<file path="src/rtl/poly_arith_pkg.sv">
// -----------------------------------------------------------------------------
// poly_arith_pkg
// Shared constants and types for ML-KEM (FIPS 203) polynomial arithmetic.
//   Q            : ML-KEM prime modulus, 3329
//   Q_INV_NEG    : -Q^-1 mod 2^16, used by the Montgomery reducer
//   MONT_R_MOD_Q : R mod Q with R = 2^16. Multiplying by it converts a
//                  coefficient into the Montgomery domain.
//   MONT_R_INV   : R^-1 mod Q. One Montgomery multiply scales by this.
//   coef_t       : signed 16-bit coefficient
//   prod_t       : signed 32-bit product of two coefficients
// -----------------------------------------------------------------------------
package poly_arith_pkg;

  typedef logic signed [15:0] coef_t;
  typedef logic signed [31:0] prod_t;

  localparam coef_t       Q            = 16'sd3329;
  localparam logic [15:0] Q_INV_NEG    = 16'd3327;
  localparam int          MONT_R_MOD_Q = 2285;
  localparam int          MONT_R_INV   = 169;

  // Move a value in (-Q, Q) into [0, Q-1] with one compare and one add.
  function automatic coef_t cond_add_q(input coef_t t);
    coef_t r;
    r = t;
    if (t[15]) begin
      r = coef_t'(t + Q);
    end
    return r;
  endfunction

endpackage : poly_arith_pkg

</file>
<file path="src/rtl/mont_mul_pipe_if.sv">
// -----------------------------------------------------------------------------
// mont_mul_pipe_if
// Operand and result streams of the pipelined Montgomery multiplier.
//   in_valid_i / in_ready_o   : operand pair handshake
//   a_i, b_i                  : signed operands
//   tag_i                     : sideband tag travelling with the operand pair
//   out_valid_o / out_ready_i : result handshake
//   res_o, tag_o              : result and its matching tag
// Modports:
//   slave  : the multiplier's view (consumes operands, produces results)
//   master : the environment's view (produces operands, consumes results)
// -----------------------------------------------------------------------------
interface mont_mul_pipe_if #(
  parameter int TAG_W = 8
);
  import poly_arith_pkg::*;

  logic             in_valid_i;
  logic             in_ready_o;
  coef_t            a_i;
  coef_t            b_i;
  logic [TAG_W-1:0] tag_i;
  logic             out_valid_o;
  logic             out_ready_i;
  coef_t            res_o;
  logic [TAG_W-1:0] tag_o;

  modport slave (
    input  in_valid_i, a_i, b_i, tag_i, out_ready_i,
    output in_ready_o, out_valid_o, res_o, tag_o
  );

  modport master (
    output in_valid_i, a_i, b_i, tag_i, out_ready_i,
    input  in_ready_o, out_valid_o, res_o, tag_o
  );

endinterface : mont_mul_pipe_if

</file>
<file path="src/rtl/modular_reduce.sv">
// -----------------------------------------------------------------------------
// modular_reduce
// Combinational signed Montgomery reduction with R = 2^16.
//   z_i   : signed 32-bit input, |z_i| < Q * 2^15
//   res_o : signed 16-bit t = z_i * R^-1 (mod Q), with |t| < Q
// m is the signed low half of z_i * (-Q^-1). Adding m*Q zeroes the low 16
// bits of the sum exactly, so the shift below divides without rounding.
// Because m is taken as signed, the result stays inside (-Q, Q).
// -----------------------------------------------------------------------------
module modular_reduce
  import poly_arith_pkg::*;
(
  input  prod_t z_i,
  output coef_t res_o
);

  logic [15:0] m_u;
  coef_t       m;
  prod_t       acc;

  // The product is evaluated at 16 bits, which gives z * (-Q^-1) mod 2^16.
  assign m_u   = z_i[15:0] * Q_INV_NEG;
  assign m     = $signed(m_u);
  assign acc   = z_i + prod_t'(m) * prod_t'(Q);
  assign res_o = coef_t'(acc >>> 16);

endmodule : modular_reduce

</file>
<file path="src/rtl/mont_mul_pipe.sv">
// -----------------------------------------------------------------------------
// mont_mul_pipe
// Three-stage Montgomery coefficient multiplier: res = a*b*R^-1 mod Q.
// It accepts one operand pair per cycle and stalls with a valid/ready
// handshake.
//   S1: p = a*b (32-bit signed) and the tag
//   S2: t = modular_reduce(p) and the tag
//   S3: result (canonical when CANONICAL=1) and the tag; drives res_o/tag_o
// Ports:
//   clk_i   : clock, rising edge
//   rst_n_i : asynchronous active-low reset; clears all state
//   flush_i : clears all stage valid bits at the next edge and drops any
//             word accepted in the same cycle
//   bus     : operand/result streams (mont_mul_pipe_if.slave)
//   busy_o  : OR of the stage valid bits
// Parameters:
//   TAG_W     : tag width; must match the interface instance
//   CANONICAL : 1 -> result in [0,Q-1]; 0 -> raw reducer output in (-Q,Q)
// -----------------------------------------------------------------------------
module mont_mul_pipe
  import poly_arith_pkg::*;
#(
  parameter int TAG_W     = 8,
  parameter bit CANONICAL = 1'b1
) (
  input  logic            clk_i,
  input  logic            rst_n_i,
  input  logic            flush_i,
  mont_mul_pipe_if.slave  bus,
  output logic            busy_o
);

  logic             v1_reg;
  logic             v2_reg;
  logic             v3_reg;
  logic             en1;
  logic             en2;
  logic             en3;

  prod_t            p_reg;
  coef_t            t_reg;
  coef_t            res_reg;
  logic [TAG_W-1:0] tag1_reg;
  logic [TAG_W-1:0] tag2_reg;
  logic [TAG_W-1:0] tag3_reg;

  prod_t            p_next;
  coef_t            t_next;
  coef_t            res_next;

  // A stage may advance when it is empty or when the stage after it advances.
  // This chain makes in_ready_o depend combinationally on out_ready_i. As a
  // result a full pipeline keeps full throughput when the consumer is ready.
  assign en3 = !v3_reg || bus.out_ready_i;
  assign en2 = !v2_reg || en3;
  assign en1 = !v1_reg || en2;

  assign bus.in_ready_o = en1;

  assign p_next = prod_t'(bus.a_i) * prod_t'(bus.b_i);

  modular_reduce u_reduce (
    .z_i   (p_reg),
    .res_o (t_next)
  );

  generate
    if (CANONICAL) begin : g_canon
      assign res_next = cond_add_q(t_reg);
    end else begin : g_raw
      assign res_next = t_reg;
    end
  endgenerate

  // Valid bits. A flush wins over any simultaneous accept.
  always_ff @(posedge clk_i or negedge rst_n_i) begin
    if (!rst_n_i) begin
      v1_reg <= 1'b0;
      v2_reg <= 1'b0;
      v3_reg <= 1'b0;
    end else if (flush_i) begin
      v1_reg <= 1'b0;
      v2_reg <= 1'b0;
      v3_reg <= 1'b0;
    end else begin
      if (en1) v1_reg <= bus.in_valid_i;
      if (en2) v2_reg <= v1_reg;
      if (en3) v3_reg <= v2_reg;
    end
  end

  // Data registers load only when their stage is enabled. They hold while
  // stalled, which keeps res_o/tag_o stable under backpressure.
  always_ff @(posedge clk_i or negedge rst_n_i) begin
    if (!rst_n_i) begin
      p_reg    <= '0;
      tag1_reg <= '0;
      t_reg    <= '0;
      tag2_reg <= '0;
      res_reg  <= '0;
      tag3_reg <= '0;
    end else begin
      if (en1) begin
        p_reg    <= p_next;
        tag1_reg <= bus.tag_i;
      end
      if (en2) begin
        t_reg    <= t_next;
        tag2_reg <= tag1_reg;
      end
      if (en3) begin
        res_reg  <= res_next;
        tag3_reg <= tag2_reg;
      end
    end
  end

  assign bus.out_valid_o = v3_reg;
  assign bus.res_o       = res_reg;
  assign bus.tag_o       = tag3_reg;
  assign busy_o          = v1_reg || v2_reg || v3_reg;

endmodule : mont_mul_pipe

</file>
<file path="src/flat_wrapper.sv">
// flat-port wrapper written by rule: the top's interface ports become plain ports
module mont_mul_pipe_flat import poly_arith_pkg::*;
#(
  parameter int TAG_W     = 8,
  parameter bit CANONICAL = 1'b1
)
  (clk_i, rst_n_i, flush_i, busy_o, bus_in_valid_i, bus_a_i, bus_b_i, bus_tag_i, bus_out_ready_i, bus_in_ready_o, bus_out_valid_o, bus_res_o, bus_tag_o);
  mont_mul_pipe_if #(.TAG_W(TAG_W)) bus_i ();
  input  logic clk_i;
  input  logic rst_n_i;
  input  logic flush_i;
  output logic busy_o;
  input wire logic [$bits(bus_i.in_valid_i)-1:0] bus_in_valid_i;
  input wire logic [$bits(bus_i.a_i)-1:0] bus_a_i;
  input wire logic [$bits(bus_i.b_i)-1:0] bus_b_i;
  input wire logic [$bits(bus_i.tag_i)-1:0] bus_tag_i;
  input wire logic [$bits(bus_i.out_ready_i)-1:0] bus_out_ready_i;
  output wire logic [$bits(bus_i.in_ready_o)-1:0] bus_in_ready_o;
  output wire logic [$bits(bus_i.out_valid_o)-1:0] bus_out_valid_o;
  output wire logic [$bits(bus_i.res_o)-1:0] bus_res_o;
  output wire logic [$bits(bus_i.tag_o)-1:0] bus_tag_o;
  assign bus_i.in_valid_i = bus_in_valid_i;
  assign bus_i.a_i = bus_a_i;
  assign bus_i.b_i = bus_b_i;
  assign bus_i.tag_i = bus_tag_i;
  assign bus_i.out_ready_i = bus_out_ready_i;
  assign bus_in_ready_o = bus_i.in_ready_o;
  assign bus_out_valid_o = bus_i.out_valid_o;
  assign bus_res_o = bus_i.res_o;
  assign bus_tag_o = bus_i.tag_o;
  mont_mul_pipe #(.TAG_W(TAG_W), .CANONICAL(CANONICAL)) u_core (.clk_i(clk_i), .rst_n_i(rst_n_i), .flush_i(flush_i), .bus(bus_i), .busy_o(busy_o));
endmodule
</file>
<file path="config.mk">
export PLATFORM = asap7
export DESIGN_NAME = mont_mul_pipe_flat
export DESIGN_NICKNAME = d
export VERILOG_FILES = /design/src/rtl/poly_arith_pkg.sv /design/src/rtl/mont_mul_pipe_if.sv /design/src/rtl/modular_reduce.sv /design/src/rtl/mont_mul_pipe.sv /design/src/flat_wrapper.sv
export SDC_FILE = /design/constraint.sdc
export NUM_CORES = 1
export LEC_CHECK = 0
export ABC_AREA = 1
export BUFFER_PORTS_ARGS = -buffer_cell BUFx2_ASAP7_75t_R
export CAP_MARGIN = 20
export CORE_MARGIN = 1.2
export CORE_UTILIZATION = 40
export CORNER = BC
export CTS_BUF_LIST = BUFx2_ASAP7_75t_R
export CTS_CLUSTER_SIZE = 20
export DETAILED_ROUTE_END_ITERATION = 10
export HOLD_SLACK_MARGIN = 6.0
export PLACE_DENSITY_LB_ADDON = 0.3
export SYNTH_ARGS = -nofsm -noshare
export SYNTH_HDL_FRONTEND = slang
export SYNTH_HIERARCHICAL = 1
export SYNTH_MINIMUM_KEEP_SIZE = 0
export SYNTH_SLANG_ARGS = --single-unit
</file>
<file path="constraint.sdc">
# times in ps, capacitances in fF
create_clock -name clk_i -period 990 [get_ports clk_i]
set_clock_uncertainty 10 [all_clocks]
set_input_delay 0 -clock clk_i [delete_from_list [all_inputs] [get_ports clk_i]]
set_output_delay 0 -clock clk_i [all_outputs]
set_load 10 [all_outputs]
</file>
* Word-level counts from Yosys, hierarchy flattened
Index checks and enable logic that the tools add are counted.
** Word-level totals
- Bits in registers :: 91
- Input bits :: 45
- Output and inout bits :: 27
- Word-level logic and storage cells :: 32
** Cells by class
- Add/subtract/negate cells :: 2
- Multiply operators :: 3
- Muxes and demuxes :: 7
- Reductions and logical operators :: 11
** Operators with widths (count)
- 32-bit by 29-bit adder with 32-bit output :: 1
- 16-bit by 16-bit multiplier with 32-bit output :: 1
- 16-bit by 13-bit multiplier with 29-bit output (second input constant) :: 1
- 16-bit by 13-bit adder with 16-bit output (second input constant) :: 1
- 16-bit by 12-bit multiplier with 16-bit output (second input constant) :: 1
- 16-bit two-way mux :: 1
- 1-bit two-way mux :: 6
- 2-bit nonzero test :: 3
- 1-bit logical OR :: 5
- 1-bit logical NOT :: 3

* Logic depth before layout (Yosys ltp)
Gate-level depths: netlist (run 1).
- Depth in word-level cells :: 6
- Mapped depth :: 41
- Depth with buffers taken out :: 40

* Cells and area by module
Netlist (run 1), hierarchy kept.
** Modules (own cells, without submodules)
- mont_mul_pipe :: instances 1, cells each 1801, area each 204.426 um^2, seq. area each 34.496 um^2
- modular_reduce :: instances 1, cells each 727, area each 83.558 um^2, seq. area each 0.000 um^2

* Worst setup path after synthesis (run 1)
No wires, ideal clock.
- Path type :: register to register
- Start point :: reg u_core.p_reg[3]
- End point :: reg u_core.t_reg[15]
- Setup time :: 14.8 ps
- Arrival time :: 982.8 ps
- Data required time :: 965.2 ps
- Path slack :: -17.5 ps
- Stages on the path, launching flop included :: 38
- Path buffers :: 1
- Clock period less this slack :: 1007.5 ps
- Cells stage by stage :: DFFASRHQNx1 > INVx1 > BUFx2 > INVx1 > FAx1 > INVx1 > OAI21x1 > AOI21x1 > NOR2x2 > NAND2x2 > INVx1 > FAx1 > INVx1 > OAI21x1 > AOI21x1 > NAND2x1 > NAND2x1 > INVx1 > [... 2 more ...] > AND2x2 > XOR2x2 > XOR2x2 > XOR2x2 > FAx1 > XOR2x2 > FAx1 > XOR2x2 > AO21x1 > INVx1 > AND2x2 > OAI21x1 > NAND2x1 > OAI21x1 > AOI21x1 > OAI21x1 > XOR2x1 > AO21x1
** Between the ends
- Longest elaborated chain between the ends :: 3
** RTL lines
- from (decl) :: line mont_mul_pipe.sv:40 : prod_t p_reg;
- from (signal assigned) :: line mont_mul_pipe.sv:104 : p_reg <= p_next;
- 16-bit by 12-bit multiplier with 16-bit output :: line modular_reduce.sv:22 : assign m_u = z_i[15:0] * Q_INV_NEG;
- 16-bit by 13-bit multiplier with 29-bit output :: line modular_reduce.sv:24 : assign acc = z_i + prod_t'(m) * prod_t'(Q);
- 32-bit by 29-bit adder with 32-bit output (*) :: line modular_reduce.sv:24
- via u_core.t_next[15] :: line mont_mul_pipe.sv:48 : coef_t t_next;
- to (signal assigned) :: line mont_mul_pipe.sv:108 : t_reg <= t_next;
- to (decl) :: line mont_mul_pipe.sv:41 : coef_t t_reg;
Mark *: on every way through the listed nets, which the timed path passes. The rest lies on a longest branch.
A chain may end at the register's enable or synchronous reset.

* Final worst setup path (run 1)
- Start point :: reg u_core.p_reg[2]
- End point :: reg u_core.t_reg[11]
Same word-level chain as after synthesis.

==> flow_metrics.py, run 1 <==
metrics = {
    "routing": {
        "viasPerCell": 6.33,
        "ant_nets": 0,
        "m2_length_microns": 2100,
        "dr.pass1.iters": 4,
        "wl_per_cell_microns": 1.80,
        "num_vias": 18800,
        "first_iter_violations": 390,
        "wl_m4_microns": 360,
        "drcViolationCount": 0,
        "wl_m3_microns": 2830,
        "drt_wl_total_microns": 5370,
    },
    "cts": {
        "clk_path_buf_depth": 2,
        "clkTransAtPathRegs_ps": 40,
        "clock-root-buffer": "BUFx2",
        "cts_made_buffers": 9,
        "htreeDepth": 3,
        "clkLatencyLatePin_ps": 56,
        "cts_resized": 0,
        "cts.sinks": 91,
        "cts_tree": "done",
    },
    "setup_path": {
        "cpPeakStageDelay_ps": 76,
        "critPathMaxFanout": 9,
        "crit_required_ps": 1019,
        "slowest_stage": "FAx1",
        "endpoint_kind": "flop",
        "crit_path_frequent_cell": "NAND2x1",
        "startpoint": "u_core/p_reg[2]",
        "ff2ff_path_depth": 38,
        "setup.worst_path.start_class": "flop",
        "worstSetupPathType": "flop to flop",
        "r2r-start": "u_core/p_reg[2]",
        "worstPathArrival_ps": 972,
    },
    "die": {
        "dieHeight_microns": 29.2,
        "ios": 72,
        "die_w_microns": 29.2,
        "coreArea_sq_um": 709,
        "start_util": 0.406,
        "die-area_sq_um": 855,
        "fp-row-count": 98,
    },
    "final_layout": {
        "fin_nets": 3076,
        "area_delta_synth_final_pct": 6.79,
        "final_cells": 2974,
        "final_cell_mix": "626 x INVx1, 313 x AND2x2, 308 x FAx1",
        "largest_reg_flops": 32,
        "drive_above_1_share": 0.324,
        "design_area_sq_um": 308,
        "num_antenna_cells": 0,
        "layout_commonest_cell": "INVx1",
    },
    "timing": {
        "fin_crit_sh": 0.952,
        "timing.fmax_mhz": 1060,
        "relSlewSlack": 0.316,
        "setup_violations": 0,
        "min_period_ps": 943,
        "hold_viol_final": 0,
        "rsz0062_at_grt": "false",
        "tightest_slew_ps": 219,
        "slew_violations": 0,
    },
    "yosys": {
        "netlist.area_leader.share": 0.218,
        "synth_ff_type": "DFFASRHQNx1",
        "synth.distinct_cells": 45,
        "netlist_area_sq_um": 288,
        "synth-seq-cells": 91,
        "async_flop_share": 1.00,
        "yosys.area.top_type": "FAx1",
        "synthTopCellsByArea": "FAx1 22%, XOR2x2 13%, DFFASRHQNx1 12%",
        "yosysSeqAreaShare": 0.120,
        "yosys_warnings": 34,
        "synth_cells": 2528,
        "avgSynthCellArea_sq_um": 0.114,
    },
    "placed_design": {
        "placed_area_sq_um": 299,
        "dp_cells": 2867,
        "portBuffers": 71,
        "gp_congestion": 0.598,
        "post-dp-hpwl_microns": 4660,
    },
    "global_route": {
        "grt_max_degree": 49,
        "grtUsageTotal": 0.0788,
        "grt_pass1_vias": 18800,
        "grt_pass1_wl_microns": 9140,
        "grt-ovfl-total": 0,
    },
    "run": {
        "max-cap-violations": 0,
    },
    "run_status": {
        "status": "finished, final reports clean",
    },
    "hold_path": {
        "hp-class": "input pin to async pin",
    },
}
## per-layer routing
layer / part of all wire / track usage / vias to the layer above
M7: 0 / 0 / -
M6: 0 / 0 / 0
M5: 0.016 / 0.0104 / 2
M4: 0.067 / 0.0122 / 69
M3: 0.53 / 0.169 / 785
M2: 0.39 / 0.189 / 10900
M1: - / - / 7070
## synth_stat cells (26+ instances only)
library cell and n:
OA21x2 26, AO21x1 138, OAI21x1 70, INVx1 628
AND3x1 50, XOR2x2 229, NOR2x1 197, DFFASRHQNx1 91
AOI21x1 78, BUFx2 66, AND2x2 313, FAx1 308
XNOR2x2 48, NAND2x1 116
## final timing paths
check | to | slack [ps]
worst max-delay path | u_core/t_reg[11] | 47
max in group asynchronous | u_core/p_reg[17] | 895
min in group clk_i | u_core/tag1_reg[1] | 14
worst min-delay path | u_core/v2_reg | 9
worst min register to register | u_core/bus.res_o[10] | 30
worst max register to register | u_core/t_reg[11] | 47
## logic make-up after synthesis
| group | share of synthesized area |
|---|---|
| fa+ha+maj | 0.228 |
| xor+xnor | 0.161 |
| buf+inv | 0.120 |
| flops | 0.120 |
| compound gates | 0.130 |
| other cells | 0.000152 |
| simple gates | 0.241 |
## per-stage QoR
| stage | utilization | hold WS, ps | setup TNS [ps] | setup WS, ps |
|---|---|---|---|---|
| 4_1_cts | 0.434 | 10.9 | 0 | 31.8 |
| 3_3_place_gp | 0.422 | 4.81 | 0 | 9.19 |
| 2_1_floorplan | - | -26.9 | 0 | 0.622 |
| 3_5_place_dp | 0.422 | 5.25 | -42.2 | -9.59 |
| 5_1_grt | 0.434 | 6.86 | 0 | 6.13 |
| 6_report | 0.434 | 8.51 | 0 | 47.1 |
## cell type report
| class | instances | area (sq um) |
|---|---|---|
| Fill cell | 3685 | 401 |
| Multi-Input combinational cell | 1719 | 219 |
| Sequential cell | 91 | 34.5 |
| Inverter | 637 | 28.1 |
| Timing Repair Buffer | 174 | 12.9 |
| Tap cell | 246 | 7.17 |
| Tie cell | 91 | 3.98 |
| Clock inverter | 7 | 1.33 |
| Clock buffer | 9 | 0.656 |
## repair_timing
item                                    CTS  global route
pin swaps                                 1             1
hold endpoints to repair                 79             0
setup buffers                             1             2
endpoints found under the setup margin    8             4
hold buffers                             88             0
## worst max-delay path: cells and delay by family (launching register included)
kind	cells	cell delay [ps]
buffers and inverters	8	145
AND/OR/NAND/NOR	10	143
XOR/XNOR	5	156
adder cells (fa/ha/maj)	5	242
flip-flops	1	54
AO/OA/AOI/OAI	10	168
Power of run 1 is not shown: default switching activity piles up to over one toggle a cycle in this logic, so the estimate is an artifact.
==> run 2, diff against run 1 <==
- RECOVER_POWER: default -> 25
==> run 2 against run 1 <==
Compared with the run above:
- via count is essentially flat
- non-clock buffer count did not move
- global-route usage stayed put
- count of clock-buffer cells in the layout did not move
- maximum frequency is the same
- critical endpoint unchanged
==> flow_metrics.py, run 2 (synthesis results as in run 1) <==
metrics = {
    "timing": {
        "hold_viol_final": 0,
        "setup_slack_ps": 47.1,
        "fin_crit_sh": 0.952,
        "holdWs_ps": 13.8,
        "timing.fmax_mhz": 1060,
        "tightest_slew_ps": 219,
        "setup_violations": 0,
        "relSlewSlack": 0.316,
        "slew_violations": 0,
        "rsz0062_at_grt": "false",
        "min_period_ps": 943,
    },
    "setup_path": {
        "setup.worst_path.start_class": "flop",
        "r2r-start": "u_core/p_reg[2]",
        "startpoint": "u_core/p_reg[2]",
        "worstPathArrival_ps": 972,
        "crit_path_frequent_cell": "NAND2x1",
        "critPathMaxFanout": 9,
        "endpoint_kind": "flop",
        "slowest_stage": "FAx1",
        "cpPeakStageDelay_ps": 76,
        "crit_required_ps": 1019,
        "worstSetupPathType": "flop to flop",
    },
    "routing": {
        "wl_m4_microns": 359,
        "wl_per_cell_microns": 1.80,
        "wl_m3_microns": 2830,
        "drcViolationCount": 0,
        "viasPerCell": 6.32,
        "first_iter_violations": 390,
        "dr.pass1.iters": 4,
        "num_vias": 18800,
        "m2_length_microns": 2100,
        "drt_wl_total_microns": 5370,
        "ant_nets": 0,
    },
    "cts": {
        "cts_made_buffers": 9,
        "cts.sinks": 91,
        "clock-root-buffer": "BUFx2",
        "cts_tree": "done",
        "clk_path_buf_depth": 2,
        "clkLatencyLatePin_ps": 56,
        "htreeDepth": 3,
        "clkTransAtPathRegs_ps": 41,
    },
    "global_route": {
        "grt_max_degree": 49,
        "grtUsageTotal": 0.0788,
        "grt-ovfl-total": 0,
        "grt_pass1_vias": 18800,
        "grt_pass1_wl_microns": 9140,
    },
    "run_status": {
        "status": "finished, final reports clean",
    },
    "placed_design": {
        "post-dp-hpwl_microns": 4660,
        "gp_congestion": 0.598,
        "portBuffers": 71,
        "place_ws_ps": -9.59,
    },
    "final_layout": {
        "fin_nets": 3076,
        "utilization": 0.434,
        "final_cell_mix": "626 x INVx1, 313 x AND2x2, 308 x FAx1",
        "layout_commonest_cell": "INVx1",
        "num_antenna_cells": 0,
        "area_delta_synth_final_pct": 6.78,
        "largest_reg_flops": 32,
        "drive_above_1_share": 0.324,
    },
    "die": {
        "coreArea_sq_um": 709,
        "start_util": 0.406,
        "die-area_sq_um": 855,
        "ios": 72,
        "die_w_microns": 29.2,
        "dieHeight_microns": 29.2,
        "fp-row-count": 98,
    },
    "hold_path": {
        "hp-start": "bus_tag_i[1]",
        "hp-class": "input pin to flop",
    },
    "run": {
        "max-cap-violations": 0,
    },
}
-- run 2: cell types whose count changed in the layout (fill, tap and decap cells not counted) --
cell and delta:
BUFx2 +1, BUFx3 -1
-- run 2: worst paths after layout --
kind / slack, ps / to / depth (start not counted)
setup / recovery: 47 / u_core/t_reg[11] / 38
hold / removal: 14 / u_core/tag1_reg[1] / 8
setup reg to reg: 47 / u_core/t_reg[11] / 38
hold reg to reg: 30 / u_core/bus.res_o[10] / 1
max in group asynchronous: 892 / u_core/p_reg[14] / 7
min in group asynchronous: 23 / u_core/bus.res_o[14] / 7
-- run 2: final cells by class --
type	count	area, sq um
Clock buffer	9	0.656
Clock inverter	7	1.33
Fill cell	3686	401
Inverter	637	28.1
Multi-Input combinational cell	1719	219
Sequential cell	91	34.5
Tap cell	246	7.17
Tie cell	91	3.98
Timing Repair Buffer	174	12.9
-- run 2: metrics by stage --
stage	cells	TNS (ps)	instance area [sq um]
3_3_place_gp	2867	0	299
2_1_floorplan	2618	0	292
3_5_place_dp	2867	-42.2	299
6_report	2974	0	308
4_1_cts	2972	0	307
5_1_grt	2974	0	308
-- run 2: layer usage --
layer | track usage | vias to the layer above
M2 | 0.189 | 10900
M5 | 0.0104 | 2
M1 | - | 7070
M7 | 0 | -
M3 | 0.169 | 781
M4 | 0.0122 | 69
M6 | 0 | 0
-- run 2: what timing repair did --
item                                    in CTS  in global routing
hold buffers                                88                  0
endpoints found under the setup margin       8                  4
setup buffers                                1                  2
pin swaps                                    1                  1
gates resized for setup                      0                  0
hold endpoints to repair                    79                  0
-- run 2: critical path: cells and delay by family (launching register included) --
| kind | cells | cell delay (ps) |
|---|---|---|
| xor gates and xnor gates | 5 | 156 |
| DFF | 1 | 54 |
| AOI/OAI and AO/OA | 10 | 168 |
| and+or+nand+nor | 10 | 143 |
| buffers and inverters | 8 | 145 |
| adders and majority gates | 5 | 242 |
Power of run 2 is left out for the same reason.
==> run 3, diff against run 2 <==
- clock period: 990 -> 770 ps (I/O delays scaled with it)
==> run 3 against run 2 <==
Compared with the run above:
- the flow now finishes with violations (negative setup slack)
- register-to-register slack lost 94 ps
- worst setup slack got worse by 94 ps
- cell count is 9.9% higher
- via count increased by 6.3%
- cell area is 8.6% higher
- count of clock-buffer cells in the layout stayed put
- non-clock buffer count grew 294
- first-iteration DRC count fell by 14%
- hold slack better by 1.1 ps
- global-route usage up 0.44 points
- critical path type unchanged
- critical endpoint is now u_core/t_reg[14]
==> flow_metrics.py, run 3 (synthesis results as in run 1) <==
metrics = {
    "setup_path": {
        "critPathMaxFanout": 4,
        "cpPeakStageDelay_ps": 49,
        "r2r-start": "u_core/p_reg[10]",
        "startpoint": "u_core/p_reg[10]",
        "worstSetupPathType": "flop to flop",
        "reg2reg_setup_slack_ps": -47,
        "cp.depth": 37,
        "worstPathArrival_ps": 848,
        "reg2reg_to": "u_core/t_reg[14]",
        "endpoint_kind": "flop",
        "ff2ff_path_depth": 37,
        "slowest_stage": "DFFASRHQNx1",
        "crit_buf_inv": 9,
        "path_delay_family": "adder cells",
        "crit_required_ps": 801,
        "setup.worst_path.start_class": "flop",
        "crit_path_end": "u_core/t_reg[14]",
        "crit_path_frequent_cell": "FAx1",
    },
    "final_layout": {
        "fill_cells": 3714,
        "layout_commonest_cell": "INVx1",
        "area_delta_synth_final_pct": 16.0,
        "drive_above_1_share": 0.396,
        "final_cell_mix": "609 x INVx1, 310 x AND2x2, 308 x FAx1",
        "fin_nets": 3370,
        "largest_reg_flops": 32,
        "num_antenna_cells": 0,
    },
    "global_route": {
        "grtUsageTotal": 0.0832,
        "grt_pass1_wl_microns": 9610,
        "grt-ovfl-total": 0,
        "grt_pass1_vias": 20300,
        "grt_max_degree": 50,
    },
    "routing": {
        "drt_wl_total_microns": 5700,
        "num_vias": 20000,
        "viasPerCell": 6.12,
        "dr.pass1.iters": 4,
        "wl_per_cell_microns": 1.74,
        "ant_nets": 0,
        "first_iter_violations": 336,
        "drcViolationCount": 0,
    },
    "die": {
        "die_w_microns": 29.2,
        "start_util": 0.406,
        "fp-row-count": 98,
        "dieHeight_microns": 29.2,
        "coreArea_sq_um": 709,
        "ios": 72,
        "die-area_sq_um": 855,
    },
    "cts": {
        "cts.sinks": 91,
        "clkTransAtPathRegs_ps": 37,
        "cts_tree": "done",
        "clkLatencyLatePin_ps": 56,
        "clk_path_buf_depth": 2,
        "cts_made_buffers": 9,
        "clock-root-buffer": "BUFx2",
        "htreeDepth": 3,
    },
    "placed_design": {
        "place_ws_ps": -69.9,
        "portBuffers": 71,
        "post-dp-hpwl_microns": 5000,
        "gp_congestion": 0.589,
    },
    "timing": {
        "slew_violations": 0,
        "setup-tns-final_ps": -455,
        "min_period_ps": 817,
        "tightest_slew_ps": 227,
        "fin_crit_sh": 1.06,
        "hold_viol_final": 0,
        "setup_violations": 14,
        "rsz0062_at_grt": "true",
        "holdWs_ps": 14.9,
        "relSlewSlack": 0.289,
        "timing.fmax_mhz": 1220,
        "setup_slack_ps": -46.9,
    },
    "run_status": {
        "failed_checks": "negative setup slack",
        "status": "complete, but fails checks",
    },
    "run": {
        "max-cap-violations": 0,
    },
    "hold_path": {
        "hp-class": "input pin to flop",
    },
}
==> run 3: cell types whose count changed in the layout (fill, tap and decap cells not counted), sizes merged <==
cell     previous run  this run
BUF               183       477
CKINVDC             3         2
INV               641       642
==> run 3: worst register-to-register path: cells and delay by family, from the launching register on <==
kind,cells,stage delay [ps]
adder cells (fa/ha/maj),6,227
buffers and inverters,9,138
XOR/XNOR,5,137
AND/OR/NAND/NOR,9,126
AO/OA/AOI/OAI,8,117
flip-flops,1,49
==> run 3: final cells by class <==
| type | instances | area [sq um] | area share |
|---|---|---|---|
| multi-input cells | 1719 | 219 | 0.656 |
| repair buffers | 468 | 39.0 | 0.117 |
| flip-flops and latches | 91 | 34.5 | 0.103 |
| inverters | 637 | 28.4 | 0.0851 |
| well taps | 246 | 7.17 | 0.0215 |
| tie cells | 91 | 3.98 | 0.0119 |
| clock inverters | 7 | 1.04 | 0.00310 |
| clock buffers | 9 | 0.656 | 0.00196 |
==> run 3: worst min-delay path by stage <==
| stage | to | depth (start not counted) | slack, ps | from |
|---|---|---|---|---|
| 2_1_floorplan | u_core/bus.out_valid_o | 0 | -27 | rst_n_i |
| 5_1_grt | u_core/tag1_reg[4] | 8 | 8 | bus_tag_i[4] |
| 6_report | u_core/tag1_reg[4] | 8 | 15 | bus_tag_i[4] |
| 4_1_cts | u_core/tag1_reg[7] | 8 | 10 | bus_tag_i[7] |
| 3_3_place_gp | u_core/tag1_reg[7] | 2 | 5 | bus_tag_i[7] |
| 3_5_place_dp | u_core/tag1_reg[7] | 2 | 5 | bus_tag_i[7] |
==> run 3: what timing repair did <==
action / CTS / global route
gates resized for setup: 19 / 8
hold endpoints to repair: 77 / 0
hold buffers: 88 / 0
pin swaps: 56 / 23
setup endpoints to repair: 16 / 16
setup buffers: 38 / 16
==> run 3: metal layers <==
metal,GRT usage,wire [microns],up-vias,part of all wire
M3,0.182,3060,903,0.54
M7,0,0,-,0
M2,0.193,2130,11300,0.37
M4,0.0142,404,74,0.071
M5,0.0126,108,0,0.019
M1,-,-,7660,-
M6,0,0,0,0
==> run 3: through the flow <==
stage                     cells  cell area, sq um   util
after floorplan            2618               292      -
after global placement     3111               321  0.452
after detailed placement   3111               321  0.452
after CTS                  3252               332  0.469
after global routing       3268               334  0.471
final                      3268               334  0.471
Power of run 3 is left out for the same reason.
